==> src/rtl/sdram_if_pkg.sv <==
`default_nettype none
// ============================================================================
// Module   : sdram_if_pkg
// Desc     : Shared constants and writer state encoding for the SDRAM bridge
// Revision : 1.0 - initial release
// ============================================================================
package sdram_if_pkg;

    localparam int c_INTERFACE_WIDTH_BITS = 128;
    localparam int c_INTERFACE_ADDR_BITS  = 26;
    localparam int c_WORD_BITS            = 32;
    localparam int c_BEAT_BYTES           = 16;
    localparam int c_ACK_TIMEOUT          = 1024;

    typedef logic [1:0] writer_state_t;

    localparam writer_state_t c_ST_IDLE  = 2'd0;
    localparam writer_state_t c_ST_FILL  = 2'd1;
    localparam writer_state_t c_ST_WRITE = 2'd2;
    localparam writer_state_t c_ST_DONE  = 2'd3;

endpackage
`default_nettype wire

==> src/rtl/sdram_result_writer_beat_packer.sv <==
`default_nettype none
// ============================================================================
// Module   : sdram_result_writer_beat_packer
// Desc     : Packs input words into one bridge beat with per-lane byte enables
// Revision : 1.0 - initial release
// ============================================================================
module sdram_result_writer_beat_packer
    import sdram_if_pkg::*;
#(
    parameter int WIDTH_BITS = c_INTERFACE_WIDTH_BITS,
    parameter int WORD_BITS  = c_WORD_BITS
) (
    input  logic                                      clk,
    input  logic                                      rst,
    input  logic                                      i_clear,
    input  logic                                      i_accept,
    input  logic [WORD_BITS-1:0]                      i_word,
    output logic [WIDTH_BITS-1:0]                     o_data,
    output logic [WIDTH_BITS/8-1:0]                   o_byte_enable,
    output logic [$clog2(WIDTH_BITS/WORD_BITS+1)-1:0] o_lane_count,
    output logic                                      o_last_lane
);

    localparam int c_WORDS      = WIDTH_BITS / WORD_BITS;
    localparam int c_WORD_BYTES = WORD_BITS / 8;
    localparam int c_LANE_BITS  = (c_WORDS > 1) ? $clog2(c_WORDS) : 1;
    localparam int c_COUNT_BITS = $clog2(c_WORDS + 1);

    logic [c_LANE_BITS-1:0]  r_lane;
    logic [WIDTH_BITS-1:0]   r_data;
    logic [WIDTH_BITS/8-1:0] r_be;

    always_ff @(posedge clk) begin
        if (rst || i_clear) begin
            r_lane <= '0;
            r_data <= '0;
            r_be   <= '0;
        end else if (i_accept) begin
            for (int i = 0; i < c_WORDS; i++) begin
                if (r_lane == c_LANE_BITS'(i)) begin
                    r_data[i*WORD_BITS +: WORD_BITS]    <= i_word;
                    r_be[i*c_WORD_BYTES +: c_WORD_BYTES] <= '1;
                end
            end
            r_lane <= r_lane + 1'b1;
        end
    end

    // Lanes fill in order, so one enable bit per lane is enough to count them.
    always_comb begin
        o_lane_count = '0;
        for (int i = 0; i < c_WORDS; i++) begin
            o_lane_count = o_lane_count + {{(c_COUNT_BITS-1){1'b0}}, r_be[i*c_WORD_BYTES]};
        end
    end

    assign o_last_lane   = i_accept && (r_lane == c_LANE_BITS'(c_WORDS - 1));
    assign o_data        = r_data;
    assign o_byte_enable = r_be;

endmodule
`default_nettype wire

==> src/rtl/sdram_result_writer.sv <==
`default_nettype none
// ============================================================================
// Module   : sdram_result_writer
// Desc     : Streams 32-bit results into 128-bit beats written to SDRAM
// Revision : 1.0 - initial release
// ============================================================================
module sdram_result_writer
    import sdram_if_pkg::*;
#(
    parameter int INTERFACE_WIDTH_BITS = c_INTERFACE_WIDTH_BITS,
    parameter int INTERFACE_ADDR_BITS  = c_INTERFACE_ADDR_BITS,
    parameter int WORD_BITS            = c_WORD_BITS,
    parameter int ACK_TIMEOUT          = c_ACK_TIMEOUT
) (
    input  logic                              clk,
    input  logic                              reset,
    input  logic                              start,
    input  logic [INTERFACE_ADDR_BITS-1:0]    base_address,
    input  logic                              word_valid,
    input  logic [WORD_BITS-1:0]              word_data,
    output logic                              word_ready,
    input  logic                              flush,
    output logic [INTERFACE_ADDR_BITS-1:0]    interface_address,
    output logic [INTERFACE_WIDTH_BITS/8-1:0] interface_byte_enable,
    output logic                              interface_write,
    output logic [INTERFACE_WIDTH_BITS-1:0]   interface_write_data,
    input  logic                              interface_acknowledge,
    output logic                              busy,
    output logic                              done,
    output logic                              timeout_error,
    output logic [15:0]                       words_written
);

    localparam int c_WORDS_PER_BEAT = INTERFACE_WIDTH_BITS / WORD_BITS;
    localparam int c_COUNT_BITS     = $clog2(c_WORDS_PER_BEAT + 1);
    localparam int c_TIMER_BITS     = (ACK_TIMEOUT > 1) ? $clog2(ACK_TIMEOUT) : 1;

    writer_state_t                  r_state;
    writer_state_t                  w_state_next;
    logic [INTERFACE_ADDR_BITS-1:0] r_addr;
    logic                           r_flush_pending;
    logic                           r_timeout_error;
    logic [15:0]                    r_words_written;
    logic [c_TIMER_BITS-1:0]        r_timer;

    logic                              w_accept;
    logic                              w_ack;
    logic                              w_timeout;
    logic                              w_clear;
    logic                              w_last_lane;
    logic [c_COUNT_BITS-1:0]           w_lane_count;
    logic [INTERFACE_WIDTH_BITS-1:0]   w_beat_data;
    logic [INTERFACE_WIDTH_BITS/8-1:0] w_beat_be;

    assign w_accept  = (r_state == c_ST_FILL) && word_valid;
    assign w_ack     = (r_state == c_ST_WRITE) && interface_acknowledge;
    assign w_timeout = (r_state == c_ST_WRITE) && !interface_acknowledge
                       && (r_timer == c_TIMER_BITS'(ACK_TIMEOUT - 1));
    // A committed or discarded beat leaves the packer empty for the next one.
    assign w_clear   = ((r_state == c_ST_IDLE) && start) || w_ack || w_timeout;

    sdram_result_writer_beat_packer #(
        .WIDTH_BITS (INTERFACE_WIDTH_BITS),
        .WORD_BITS  (WORD_BITS)
    ) u_beat_packer (
        .clk           (clk),
        .rst           (reset),
        .i_clear       (w_clear),
        .i_accept      (w_accept),
        .i_word        (word_data),
        .o_data        (w_beat_data),
        .o_byte_enable (w_beat_be),
        .o_lane_count  (w_lane_count),
        .o_last_lane   (w_last_lane)
    );

    always_comb begin
        w_state_next = r_state;
        case (r_state)
            c_ST_IDLE: begin
                if (start) w_state_next = c_ST_FILL;
            end
            c_ST_FILL: begin
                if (w_last_lane) begin
                    w_state_next = c_ST_WRITE;
                end else if (flush) begin
                    w_state_next = (w_accept || (w_beat_be != '0)) ? c_ST_WRITE : c_ST_DONE;
                end
            end
            c_ST_WRITE: begin
                // A flush landing in the acknowledge cycle still ends the run.
                if (w_ack) begin
                    w_state_next = (r_flush_pending || flush) ? c_ST_DONE : c_ST_FILL;
                end else if (w_timeout) begin
                    w_state_next = c_ST_DONE;
                end
            end
            default: w_state_next = c_ST_IDLE;
        endcase
    end

    always_ff @(posedge clk) begin
        if (reset) begin
            r_state         <= c_ST_IDLE;
            r_addr          <= '0;
            r_flush_pending <= 1'b0;
            r_timeout_error <= 1'b0;
            r_words_written <= '0;
            r_timer         <= '0;
        end else begin
            r_state <= w_state_next;
            r_timer <= ((r_state == c_ST_WRITE) && (w_state_next == c_ST_WRITE))
                       ? r_timer + 1'b1 : '0;
            case (r_state)
                c_ST_IDLE: begin
                    if (start) begin
                        r_addr          <= base_address;
                        r_flush_pending <= 1'b0;
                        r_timeout_error <= 1'b0;
                        r_words_written <= '0;
                    end
                end
                c_ST_FILL: begin
                    if (flush) r_flush_pending <= 1'b1;
                end
                c_ST_WRITE: begin
                    if (flush) r_flush_pending <= 1'b1;
                    if (interface_acknowledge) begin
                        r_addr          <= r_addr + INTERFACE_ADDR_BITS'(c_BEAT_BYTES);
                        r_words_written <= r_words_written + 16'(w_lane_count);
                    end else if (w_timeout) begin
                        r_timeout_error <= 1'b1;
                    end
                end
                default: r_flush_pending <= 1'b0;
            endcase
        end
    end

    assign word_ready            = (r_state == c_ST_FILL);
    assign interface_write       = (r_state == c_ST_WRITE);
    assign interface_address     = r_addr;
    assign interface_byte_enable = w_beat_be;
    assign interface_write_data  = w_beat_data;
    assign busy                  = (r_state != c_ST_IDLE);
    assign done                  = (r_state == c_ST_DONE);
    assign timeout_error         = r_timeout_error;
    assign words_written         = r_words_written;

endmodule
`default_nettype wire

==> config.mk <==
export PLATFORM = ihp-sg13g2
export DESIGN_NAME = sdram_result_writer
export DESIGN_NICKNAME = d
export VERILOG_FILES = /design/src/rtl/sdram_if_pkg.sv /design/src/rtl/sdram_result_writer_beat_packer.sv /design/src/rtl/sdram_result_writer.sv
export SDC_FILE = /design/constraint.sdc
export NUM_CORES = 1
export LEC_CHECK = 0
export BUFFER_PORTS_ARGS = -buffer_cell sg13g2_buf_1
export CAP_MARGIN = 5
export CORE_MARGIN = 22
export CORE_UTILIZATION = 30
export CTS_CLUSTER_SIZE = 4
export DETAILED_ROUTE_END_ITERATION = 6
export SYNTH_ARGS = -nofsm -noshare
export SYNTH_HDL_FRONTEND = slang
export SYNTH_SLANG_ARGS = --single-unit
export TNS_END_PERCENT = 10
==> constraint.sdc <==
create_clock -name clk -period 1.8 [get_ports clk]
set_input_delay 0.54 -clock clk [delete_from_list [all_inputs] [get_ports clk]]
set_output_delay 0.54 -clock clk [all_outputs]
set_load 0.01 [all_outputs]
Word-level counts from Yosys, hierarchy flattened. Cells that the tools add are included.

Reduce and logical (&&, ||, !) cells: 27. Magnitude comparators: 0. $add $sub $neg: 7. Div/mod/pow operators: 0. $mul: 0. Shift operators: 0. Bitwise gates (word level): 1. Eq/ne operators: 13. Mux-type cells: 20.

Operators by type and width (count): $mux W26 (2); $pmux W26 S2 (1); $mux W16 (2); $pmux W16 S2 (1); $add A26 B5 Y26 const B (1); $add A16 B3 Y16 (1); $reduce_bool A16 Y1 (1); $mux W2 (6); $add A10 B1 Y10 const B (1); $eq A10 B10 Y1 const B (1); $eq A2 B2 Y1 const B (5); $reduce_and A2 Y1 (5); $logic_and A1 B1 Y1 (7); $ne A2 B1 Y1 const B (3); $pmux W2 S3 (1); $logic_or A1 B1 Y1 (5); $mux W1 (5); $eq A2 B1 Y1 const B (2); $logic_not A2 Y1 (2); $ne A2 B2 Y1 const B (2); $pmux W1 S2 (2); $reduce_and A4 Y1 (1); $reduce_bool A2 Y1 (2); $reduce_or A2 Y1 (2); 7 further kinds (7).

Bits in latches: 0. Logic and storage cells: 83. Memory bits (read-only): 0. RAM bits: 0. Output and inout bits: 191. Memories: 0. Flip-flop bits (word level): 190.

Depth between registers and ports, before layout. Gate-level depths: netlist of the first run.

Depth after elaboration: 11. Depth in mapped cells: 10. Gate-level depth less buffers: 7.

Modules after synthesis. A second synthesis of the first run with hierarchy kept.

Cell total of the unflattened synthesis: 949. Area, all modules: 16830.0 µm².

By module, submodules not included: sdram_result_writer_beat_packer (instances 1, cells each 548, area each 10832.0 µm², seq. area each 6564.5 µm²); sdram_result_writer (instances 1, cells each 401, area each 5998.1 µm², seq. area each 2743.4 µm²).

Least setup slack after synthesis of the first run. No wires, ideal clock.

Path type: input to register. Start point: in interface_acknowledge. End point: reg r_addr[25], in the netlist interface_address[25]. Cell stages on the path: 8. Arrival: 1.414 ns. Slack: 0.268 ns. Cells stage by stage: buf_1 -> nand2_1 -> a21o_1 -> buf_1 -> nor2_2 -> mux2_1 -> mux2_1 -> and2_1.

Cells in the longest elaborated chain, start to end: 2.

Ends and longest elaborated chain: start, declared (RTL line sdram_result_writer.sv:27) `input logic interface_acknowledge,`; $ne A2 B1 Y1 (no line); $reduce_and A3 Y1 (no line); end signal, assigned (RTL line sdram_result_writer.sv:117) `r_addr <= base_address;`; end signal, assigned (RTL line sdram_result_writer.sv:129) `r_addr <= r_addr + INTERFACE_ADDR_BITS'(c_BEAT_BYTES);`; end, declared (RTL line sdram_result_writer.sv:40) `logic [INTERFACE_ADDR_BITS-1:0] r_addr;`.

Every way passes these cells. A chain may end at the register's enable or synchronous reset.

Worst setup path after layout of the first run.
Start point: reg r_state[0]. End point: out interface_write.

Cells in the longest elaborated chain, start to end: 1.

Ends and longest elaborated chain: start, declared (RTL line sdram_result_writer.sv:38) `writer_state_t r_state;`; start signal, assigned (RTL line sdram_result_writer.sv:104) `r_state <= c_ST_IDLE;`; start signal, assigned (RTL line sdram_result_writer.sv:111) `r_state <= w_state_next;`; $eq A2 B2 Y1 (RTL line sdram_result_writer.sv:141) `assign interface_write = (r_state == c_ST_WRITE);`; end, declared (RTL line sdram_result_writer.sv:25) `output logic interface_write,`.

Every way passes these cells.

==> results by group, run 1 <==
Worst setup path
  – Critical Path Start Type: flop
  – Kind of critical path: reg2out
  – WP data required: 1.26 ns
  – R2r endpoint: u_beat_packer.o_data[43]$_SDFFE_PP0P_
  – Worst R2R Setup Slack: 0.17 ns
  – CP endpoint kind: output pin
  – RR Startpoint: r_timer[0]$_SDFF_PP0_
  – Reg2Reg Depth: 10
  – Crit path DAT: 1.11 ns
  – CP Max Fanout: 8

Place
  – Area post-placement: 20,000 um^2
  – IO Port Bufs: 254
  – RD Place Congestion: 0.578
  – Hpwl dp: 35.0 mm
  – Placed Cells: 1,499

STA
  – Relative slew slack: 0.838
  – FMAX: 606 MHz
  – Minimum clock period: 1.65 ns
  – Final worst path period share: 0.917
  – Fin. max-slew vios: 0
  – Pins over their fanout limit: 1
  – Slew @ Worst Pin: 0.405 ns
  – Layout Skew: 0.00887 ns
  – Endpoints failing setup: 0
  – Setup TNS: 0 ns
  – RSZ-0062 raised after global routing: no
  – Hold Vio Cnt, Final: 0
  – Hold WS: 0.293 ns

Clock network
  – Hold_buf cts: 0
  – Clock latency on the worst-skew pair: 0.38 ns
  – CTS buffer count: 49
  – TritonCTS clock tree: done
  – Root buffer cell: buf_8
  – Clock Pin Slew Worst Setup and Hold Paths: 0.03 ns
  – H-tree depth: 5
  – # clock sinks: 190
  – Clock buffer depth: 3

Global route
  – First-pass GRT wire length: 63.8 mm
  – Gr ovfl total: 0
  – Initial antenna violation count: 0
  – Gr usage total: 0.0717
  – Number of global-route vias before repair: 8,685
  – Largest net degree at the start of global routing: 17

Worst hold path
  – Worst min path class: reg2reg
  – Hold path endpoint: u_beat_packer.o_data[24]$_SDFFE_PP0P_
  – Hold depth: 2
  – Min-Delay Startpoint: u_beat_packer.o_data[24]$_SDFFE_PP0P_

Synthesis
  – Seq/Total Area, Yosys: 0.556
  – Flop and latch count out of synthesis: 190
  – Synth Cell Area: 16,700 um^2
  – Synth warn: 1
  – Top FF cell, synth: dfrbpq_1
  – Syn avg cell area: 16.2 um^2
  – Synthesized instance count: 1,033
  – Post-synthesis cell type count: 35

Floorplanning
  – Initial Util: 0.303
  – Die W: 280 um
  – Die area: 78,500 um^2
  – Number of top-level pins: 255
  – Chip height: 280 um
  – Floorplan row count: 62
  – Tapcells: 0
  – CORE AREA: 55,200 um^2

Pwr
  – Power Density: 482 nW/um^2
  – Worst vdd ir: 14,600 uV
  – Leak pwr: 2190 nW

Cells and area
  – Commonest non-fill, non-tap cells in the layout: buf_1, nand2_1, dfrbpq_1, tiehi, a21oi_1
  – Post-route design area: 21,600 um^2
  – Inserted Diodes: 0
  – Fillers: 3,517
  – Area Growth Syn to Fin: 28.8%
  – Register area: 9310 um^2
  – Area of the multi-input gates: 6350 um^2
  – Post-Layout Cell Count: 1,551
  – Share of cells above drive strength 1: 0.0587
  – Most common cell after layout, fill and taps aside: buf_1
  – Final #Nets: 1,615

Drt
  – DR iter-0 viols: 408
  – DRT Wirelength: 43.1 mm
  – Metal3 routed WL: 20.0 mm
  – Drt wl/cell: 27.8 um
  – Antenna Nets Post-Route: 0
  – Vias per inst: 5.45
  – Max Used Layer: Metal4
  – Routed length on Metal2: 22.3 mm
  – Via count: 8,454
  – DRC Markers: 0
  – Routed Metal4 length: 822 um
  – Drt first pass iters: 4

Status
  – Failing checks: max-fanout violations
  – Outcome: finished, violations left

Job
  – Max Cap Viol: 0
## routing by layer
layer / vias to the layer above / track usage
Metal1: 4438 / -
Metal5: - / 0
Metal3: 142 / 0.119
Metal2: 3874 / 0.173
Metal4: 0 / 0
## Yosys cell counts, types with 8 or more instances
cell type / count / area share
o21ai_1: 48 / 0.026
a21o_1: 10 / 0.0076
buf_1: 60 / 0.026
buf_8: 10 / 0.014
dfrbpq_1: 190 / 0.56
xor2_1: 8 / 0.0069
nor4_1: 8 / 0.0052
inv_1: 23 / 0.0075
a21oi_1: 170 / 0.092
buf_2: 22 / 0.012
nand2_1: 301 / 0.13
nand4_1: 12 / 0.0078
a22oi_1: 19 / 0.012
and2_1: 10 / 0.0054
nand3_1: 17 / 0.0092
nor3_1: 13 / 0.0070
nor2_1: 37 / 0.016
nand2b_1: 10 / 0.0054
## power by group
group | switching [W] | internal, W
clock network | 0.00135 | 0.00264
registers | 0.0000487 | 0.00582
logic | 0.000359 | 0.000168
## what timing repair did
item	4_1_cts	5_1_grt
gates resized for setup	1	3
endpoints found under the setup margin	1	9
pin swaps	0	1
setup buffers	1	0
## critical path: stages, from the launching register on
cell	delay, ns
dfrbpq_1	0.24
nand2b_1	0.16
inv_4	0.08
buf_2	0.13
buf_1	0.12
## layout make-up
class,count,area share
multi-input cells,722,0.294
tie cells,190,0.0640
clock buffers,49,0.0698
repair buffers,375,0.133
flip-flops and latches,190,0.432
clock inverters,2,0.000505
inverters,23,0.00606
## worst max-delay path by stage
stage | depth (start not counted) | endpoint | from
after global placement | 7 | u_beat_packer.o_data[18]$_SDFFE_PP0P_ | word_valid
after CTS | 4 | interface_write | r_state[0]$_SDFF_PP0_
final | 4 | interface_write | r_state[0]$_SDFF_PP0_
after floorplan | 8 | interface_address[25]$_SDFFE_PP0P_ | interface_acknowledge
after detailed placement | 10 | u_beat_packer.o_data[33]$_SDFFE_PP0P_ | start
after global routing | 10 | u_beat_packer.o_data[33]$_SDFFE_PP0P_ | r_timer[0]$_SDFF_PP0_
## per-stage QoR
stage	total power (W)	setup WS (ns)	util
after global routing	0.0107	0.00944	0.390
after global placement	0.00643	0.170	0.362
final	0.0104	0.149	0.390
after CTS	0.0105	0.0477	0.390
after floorplan	0.00624	0.268	-
after detailed placement	0.00644	0.0658	0.363
## cells by family (layout without fill, tap and decap cells)
kind of cell,Yosys count,after routing,share of synthesized area
compound gates,255,255,0.145
xor+xnor,15,15,0.0130
buf+inv,120,449,0.0639
flops,190,190,0.556
mux,4,4,0.00434
other cells,1,190,0.000434
simple gates,448,448,0.217
## flip-flops by register name, summed over array words and instances, names as in the netlist
name                         flops
timeout_error                    1
r_timer                         10
interface_address               26
u_beat_packer.r_lane             2
u_beat_packer.o_byte_enable      4
u_beat_packer.o_data           128
r_flush_pending                  1
r_state                          2
words_written                   16
No activity file was read; power rests on OpenSTA's default activity.
==> run 2: changes to the inputs <==
--- a/config.mk
+++ b/config.mk
@@ -7,10 +7,12 @@
 export LEC_CHECK = 0
 export BUFFER_PORTS_ARGS = -buffer_cell sg13g2_buf_1
 export CAP_MARGIN = 5
+export CELL_PAD_IN_SITES_DETAIL_PLACEMENT = 1
+export CELL_PAD_IN_SITES_GLOBAL_PLACEMENT = 2
 export CORE_MARGIN = 22
 export CORE_UTILIZATION = 30
-export CTS_CLUSTER_SIZE = 4
 export DETAILED_ROUTE_END_ITERATION = 6
+export PLACE_DENSITY_LB_ADDON = 0.1
 export SYNTH_ARGS = -nofsm -noshare
 export SYNTH_HDL_FRONTEND = slang
 export SYNTH_SLANG_ARGS = --single-unit
==> run 2 against run 1 <==
The flow still finishes with violations (max-fanout violations). Core utilization about the same. Via count is 2.6% lower. Sequential share of layout area is essentially flat. First-iteration DRC count fell by 38%. Total power rose by 0.29%. Critical path type unchanged. Critical endpoint unchanged. Largest power group unchanged. Highest routed layer unchanged.
==> results by group, run 2 (synthesis gave the netlist of run 1 again) <==
Status
  – Outcome: finished, violations left (unchanged)
  – Failing checks: max-fanout violations (unchanged)

Global route
  – Initial antenna violation count: 0 (unchanged)
  – First-pass GRT wire length: 68.6 mm (was 63.8 mm)
  – Gr ovfl total: 0 (unchanged)
  – Largest net degree at the start of global routing: 17 (unchanged)
  – Number of global-route vias before repair: 9,260 (was 8,685)
  – Gr usage total: 0.0777 (was 0.0717)

Cells and area
  – Share of cells above drive strength 1: 0.0665 (was 0.0587)
  – Inserted Diodes: 0 (unchanged)
  – Most common cell after layout, fill and taps aside: buf_1 (unchanged)
  – Max reg flops: 128 (unchanged)
  – Final #Nets: 1,613 (was 1,615)
  – Post-route design area: 21,500 um^2 (was 21,600 um^2)
  – Commonest non-fill, non-tap cells in the layout: buf_1, nand2_1, dfrbpq_1, tiehi, a21oi_1 (unchanged)
  – Fillers: 4,023 (was 3,517)
  – Area Growth Syn to Fin: 28.8% (about the same)

Place
  – Place WS: 0.115 ns (was 0.0658 ns)
  – Hpwl dp: 37.2 mm (was 35.0 mm)
  – RD Place Congestion: 0.526 (was 0.578)
  – IO Port Bufs: 254 (unchanged)
  – Area post-placement: 20,000 um^2 (about the same)

Drt
  – Antenna Nets Post-Route: 0 (unchanged)
  – DRC Markers: 0 (unchanged)
  – Drt wl/cell: 29.8 um (was 27.8 um)
  – Via count: 8,233 (was 8,454)
  – DR iter-0 viols: 252 (was 408)
  – Vias per inst: 5.32 (was 5.45)
  – Drt first pass iters: 4 (unchanged)
  – DRT Wirelength: 46.2 mm (was 43.1 mm)

Worst setup path
  – WP data required: 1.26 ns (about the same)
  – Critical Path Start Type: flop (unchanged)
  – CP endpoint kind: output pin (unchanged)
  – Kind of critical path: reg2out (unchanged)
  – CP Max Fanout: 8 (unchanged)
  – Crit path DAT: 1.11 ns (about the same)

STA
  – Relative slew slack: 0.851 (was 0.838)
  – FMAX: 605 MHz (was 606 MHz)
  – Minimum clock period: 1.65 ns (about the same)
  – Slew @ Worst Pin: 0.374 ns (was 0.405 ns)
  – Pins over their fanout limit: 1 (unchanged)
  – Fin. max-slew vios: 0 (unchanged)
  – Fin worst setup slack: 0.148 ns (was 0.149 ns)
  – Hold Vio Cnt, Final: 0 (unchanged)
  – Endpoints failing setup: 0 (unchanged)
  – RSZ-0062 raised after global routing: no (unchanged)
  – Setup TNS: 0 ns (unchanged)
  – Layout Skew: 0.00814 ns (was 0.00887 ns)
  – Final worst path period share: 0.918 (was 0.917)

Worst hold path
  – Worst min path class: reg2reg (unchanged)

Floorplanning
  – Tapcells: 0 (unchanged)
  – Number of top-level pins: 255 (unchanged)
  – Initial Util: 0.303 (unchanged)
  – CORE AREA: 55,200 um^2 (unchanged)
  – Die area: 78,500 um^2 (unchanged)
  – Floorplan row count: 62 (unchanged)
  – Chip height: 280 um (unchanged)
  – Die W: 280 um (unchanged)

Pwr
  – Switching power: 0.00178 W (was 0.00176 W)
  – Sw frac: 0.171 (was 0.170)
  – Int Power: 0.00864 W (was 0.00863 W)
  – Combinational share of power: 0.053 (was 0.051)
  – Leak pwr: 2050 nW (was 2190 nW)
  – Power Density: 484 nW/um^2 (was 482 nW/um^2)
  – Sequential Power Share: 0.563 (was 0.564)
  – Overall Power: 0.0104 W (about the same)
  – Worst vdd ir: 6350 uV (was 14,600 uV)
  – Power share of the clock group: 0.385 (about the same)

Job
  – Max Cap Viol: 0 (unchanged)

Clock network
  – Root buffer cell: buf_8 (unchanged)
  – Clock latency on the worst-skew pair: 0.38 ns (about the same)
  – TritonCTS clock tree: done (unchanged)
  – # clock sinks: 190 (unchanged)
  – H-tree depth: 5 (unchanged)
  – Clock buffer depth: 3 (unchanged)
  – Clock Pin Slew Worst Setup and Hold Paths: 0.03 ns (about the same)
  – CTS buffer count: 49 (unchanged)
## run 2: cell types whose count changed in the layout (fill, tap and decap cells not counted), sizes merged
| cell | previous run | this run |
|---|---|---|
| buf | 424 | 422 |
## run 2: metrics by stage
stage          hold WS (ns)  std cells   util
6_report              0.292       1549  0.390
5_1_grt               0.301       1549  0.390
4_1_cts               0.295       1549  0.390
3_5_place_dp          0.287       1498  0.362
3_3_place_gp          0.282       1498  0.362
2_1_floorplan         0.266       1222      -
## run 2: what timing repair did
item / 4_1_cts / 5_1_grt
setup buffers: 0 / 0
setup endpoints to repair: 0 / 1
gates resized for setup: 0 / 2
hold buffers: 0 / 0
## run 2: worst max-delay path, cell delays in order (launching register included)
cell and delay [ns]:
dfrbpq_1 0.24, nand2b_2 0.18, inv_1 0.06, buf_4 0.13, buf_1 0.11
## run 2: cell type report
type                    instances  area, um^2  share of cell area
inverters                      23         125             0.00581
repair buffers                373        2870               0.133
tie cells                     190        1380              0.0640
flip-flops and latches        190        9310               0.432
multi-input cells             722        6350               0.295
clock inverters                 2        10.9            0.000505
clock buffers                  49        1500              0.0698
## run 2: worst paths after layout
kind                                                             from                               endpoint  slack (ns)  cells past startpoint
worst max-delay path                            r_state[0]$_SDFF_PP0_                        interface_write        0.15                      4
worst min-delay path            u_beat_packer.o_data[96]$_SDFFE_PP0P_  u_beat_packer.o_data[96]$_SDFFE_PP0P_        0.29                      2
worst max register to register                  r_timer[0]$_SDFF_PP0_  u_beat_packer.o_data[86]$_SDFFE_PP0P_        0.19                      9
worst min register to register  u_beat_packer.o_data[96]$_SDFFE_PP0P_  u_beat_packer.o_data[96]$_SDFFE_PP0P_        0.29                      2
## run 2: power groups by stage
stage	Clock [W]	Combinational, W	Sequential [W]
4_1_cts	0.00411	0.000556	0.00586
6_report	0.00401	0.000548	0.00586
5_1_grt	0.00428	0.000626	0.00587
3_3_place_gp	0	0.000554	0.00592
2_1_floorplan	0	0.000323	0.00591
3_5_place_dp	0	0.000554	0.00592
## run 2: per-layer routing
metal | track usage | up-vias | wire length (um)
Metal5 | 0 | - | 0
Metal4 | 0.000500 | 0 | 304
Metal3 | 0.132 | 43 | 21800
Metal2 | 0.183 | 3747 | 24000
Metal1 | - | 4443 | -
==> run 3: changes to the inputs <==
--- a/config.mk
+++ b/config.mk
@@ -13,6 +13,7 @@
 export CORE_UTILIZATION = 30
 export DETAILED_ROUTE_END_ITERATION = 6
 export PLACE_DENSITY_LB_ADDON = 0.1
+export RECOVER_POWER = 50
 export SYNTH_ARGS = -nofsm -noshare
 export SYNTH_HDL_FRONTEND = slang
 export SYNTH_SLANG_ARGS = --single-unit
==> run 3 against run 2 <==
The flow still finishes with violations (max-fanout violations). Global-route usage is the same. Die area stayed put. Wire length about the same. Final area about the same. Worst setup slack improved by 0.0050 ns. Clock skew about the same. Hold slack is essentially flat. Total power about the same. Critical path type unchanged. Largest power group unchanged.
==> results by group, run 3 (synthesis gave the netlist of run 1 again) <==
Place
  – Area post-placement: 20,000 um^2 (unchanged)
  – RD Place Congestion: 0.526 (unchanged)
  – Place WS: 0.115 ns (unchanged)
  – IO Port Bufs: 254 (unchanged)
  – Hpwl dp: 37.2 mm (unchanged)

Pwr
  – Power Density: 484 nW/um^2 (about the same)
  – Power share of the clock group: 0.385 (about the same)
  – Worst vdd ir: 6350 uV (about the same)
  – Sequential Power Share: 0.563 (about the same)
  – Sw frac: 0.171 (about the same)
  – Leak pwr: 2050 nW (about the same)
  – Int Power: 0.00864 W (about the same)
  – Combinational share of power: 0.052 (was 0.053)
  – Switching power: 0.00179 W (was 0.00178 W)

STA
  – Fin. max-slew vios: 0 (unchanged)
  – Hold Vio Cnt, Final: 0 (unchanged)
  – Minimum clock period: 1.65 ns (about the same)
  – Slew @ Worst Pin: 0.370 ns (was 0.374 ns)
  – Pins over their fanout limit: 1 (unchanged)
  – Relative slew slack: 0.853 (was 0.851)
  – FMAX: 607 MHz (was 605 MHz)
  – RSZ-0062 raised after global routing: no (unchanged)
  – Endpoints failing setup: 0 (unchanged)
  – Final worst path period share: 0.915 (was 0.918)
  – Setup TNS: 0 ns (unchanged)
  – Layout Skew: 0.00815 ns (was 0.00814 ns)
  – Hold WS: 0.292 ns (about the same)
  – Fin worst setup slack: 0.153 ns (was 0.148 ns)

Clock network
  – Clock latency on the worst-skew pair: 0.38 ns (about the same)
  – Clock buffer depth: 3 (unchanged)
  – Clock Pin Slew Worst Setup and Hold Paths: 0.03 ns (about the same)
  – CTS buffer count: 49 (unchanged)
  – # clock sinks: 190 (unchanged)
  – TritonCTS clock tree: done (unchanged)
  – Hold_buf cts: 0 (unchanged)
  – Root buffer cell: buf_8 (unchanged)
  – H-tree depth: 5 (unchanged)
  – Setup Fix Bufs, Post-CTS: 0 (unchanged)

Worst setup path
  – CP max-delay cell: dfrbpq_1 (unchanged)
  – RR Startpoint: r_timer[0]$_SDFF_PP0_ (unchanged)
  – WP data required: 1.26 ns (about the same)
  – Delay-heaviest family, CP: buffers and inverters (unchanged)
  – CP endpoint kind: output pin (unchanged)
  – Critical Path Start Type: flop (unchanged)
  – CP Max Fanout: 8 (unchanged)
  – Worst-path cell chain: nand2b_2 -> inv_1 -> buf_4 -> buf_1 (unchanged)
  – Worst R2R Setup Slack: 0.18 ns (was 0.19 ns)
  – Reg2Reg Depth: 9 (unchanged)
  – Kind of critical path: reg2out (unchanged)
  – Slowest stage delay, CP: 0.24 ns (about the same)
  – Bufs and invs on worst path: 3 (unchanged)
  – R2r endpoint: u_beat_packer.o_data[86]$_SDFFE_PP0P_ (unchanged)
  – Crit path DAT: 1.11 ns (about the same)

Drt
  – DRC Markers: 0 (unchanged)
  – Vias per inst: 5.32 (about the same)
  – Via count: 8,246 (was 8,233)
  – DRT Wirelength: 46.2 mm (about the same)
  – DR iter-0 viols: 259 (was 252)
  – Drt wl/cell: 29.8 um (about the same)
  – Antenna Nets Post-Route: 0 (unchanged)
  – Drt first pass iters: 4 (unchanged)

Floorplanning
  – Die area: 78,500 um^2 (unchanged)
  – Number of top-level pins: 255 (unchanged)
  – Initial Util: 0.303 (unchanged)
  – Chip height: 280 um (unchanged)
  – CORE AREA: 55,200 um^2 (unchanged)
  – Tapcells: 0 (unchanged)
  – Floorplan row count: 62 (unchanged)
  – Die W: 280 um (unchanged)

Cells and area
  – Post-route design area: 21,500 um^2 (about the same)
  – Commonest non-fill, non-tap cells in the layout: buf_1, nand2_1, dfrbpq_1, tiehi, a21oi_1 (unchanged)
  – Share of cells above drive strength 1: 0.0646 (was 0.0665)
  – Area Growth Syn to Fin: 28.7% (was 28.8%)
  – Utilization of the core after routing: 0.390 (about the same)
  – Most common cell after layout, fill and taps aside: buf_1 (unchanged)
  – Max reg flops: 128 (unchanged)
  – Final #Nets: 1,613 (unchanged)
  – Inserted Diodes: 0 (unchanged)

Status
  – Failing checks: max-fanout violations (unchanged)
  – Outcome: finished, violations left (unchanged)

Worst hold path
  – Min-Delay Startpoint: u_beat_packer.o_data[96]$_SDFFE_PP0P_ (unchanged)
  – Worst min path class: reg2reg (unchanged)
  – Hold depth: 2 (unchanged)
  – Hold path endpoint: u_beat_packer.o_data[96]$_SDFFE_PP0P_ (unchanged)

Global route
  – Largest net degree at the start of global routing: 17 (unchanged)
  – Initial antenna violation count: 0 (unchanged)
  – Gr usage total: 0.0777 (unchanged)
  – Gr ovfl total: 0 (unchanged)
  – First-pass GRT wire length: 68.6 mm (unchanged)
  – Number of global-route vias before repair: 9,260 (unchanged)

Job
  – Max Cap Viol: 0 (unchanged)
[run 3: layout make-up]
class	instances	area, um^2
sequential	190	9310
clock buffer	49	1500
inverter	23	125
multi-input combinational	722	6340
fill	4023	33700
clock inverter	2	10.9
tie	190	1380
timing repair buffer	373	2870
[run 3: metal layers]
| metal | global-route usage | vias to the layer above | wire (um) |
|---|---|---|---|
| Metal3 | 0.132 | 37 | 21800 |
| Metal5 | 0 | - | 0 |
| Metal2 | 0.183 | 3766 | 24000 |
| Metal4 | 0.000500 | 0 | 323 |
| Metal1 | - | 4443 | - |
[run 3: what timing repair did]
item                       in CTS  in global routing
gates resized for setup         0                  2
setup endpoints to repair       0                  1
hold endpoints to repair        0                  0
[run 3: power by group through the flow]
| stage | sequential (W) | clock, W | combinational [W] |
|---|---|---|---|
| finish | 0.00586 | 0.00401 | 0.000547 |
| global route | 0.00587 | 0.00428 | 0.000624 |
| CTS | 0.00586 | 0.00411 | 0.000556 |
| detailed placement | 0.00592 | 0 | 0.000554 |
| global placement | 0.00592 | 0 | 0.000554 |
| floorplan | 0.00591 | 0 | 0.000323 |
[run 3: through the flow]
stage | power, W | instances
final | 0.0104 | 1549
after global routing | 0.0108 | 1549
after CTS | 0.0105 | 1549
after detailed placement | 0.00647 | 1498
after global placement | 0.00647 | 1498
after floorplan | 0.00624 | 1222
[run 3: worst register-to-register path, stage delays in order, from the launching register on]
cell and delay, ns:
dfrbpq_1 0.22, and4_1 0.23, nand3_1 0.15, nor2_2 0.13
nand4_1 0.19, nand2_1 0.11, buf_8 0.12, buf_2 0.11
buf_1 0.17, a21oi_1 0.06
[run 3: worst max path at each step]
stage	startpoint	endpoint	slack [ns]	depth (start not counted)
finish	r_state[0]$_SDFF_PP0_	interface_write	0.15	4
global placement	word_valid	u_beat_packer.o_data[46]$_SDFFE_PP0P_	0.13	7
detailed placement	word_valid	u_beat_packer.o_data[51]$_SDFFE_PP0P_	0.11	7
global route	r_state[0]$_SDFF_PP0_	interface_write	0.04	4
floorplan	interface_acknowledge	interface_address[25]$_SDFFE_PP0P_	0.27	8
CTS	r_state[0]$_SDFF_PP0_	interface_write	0.03	4
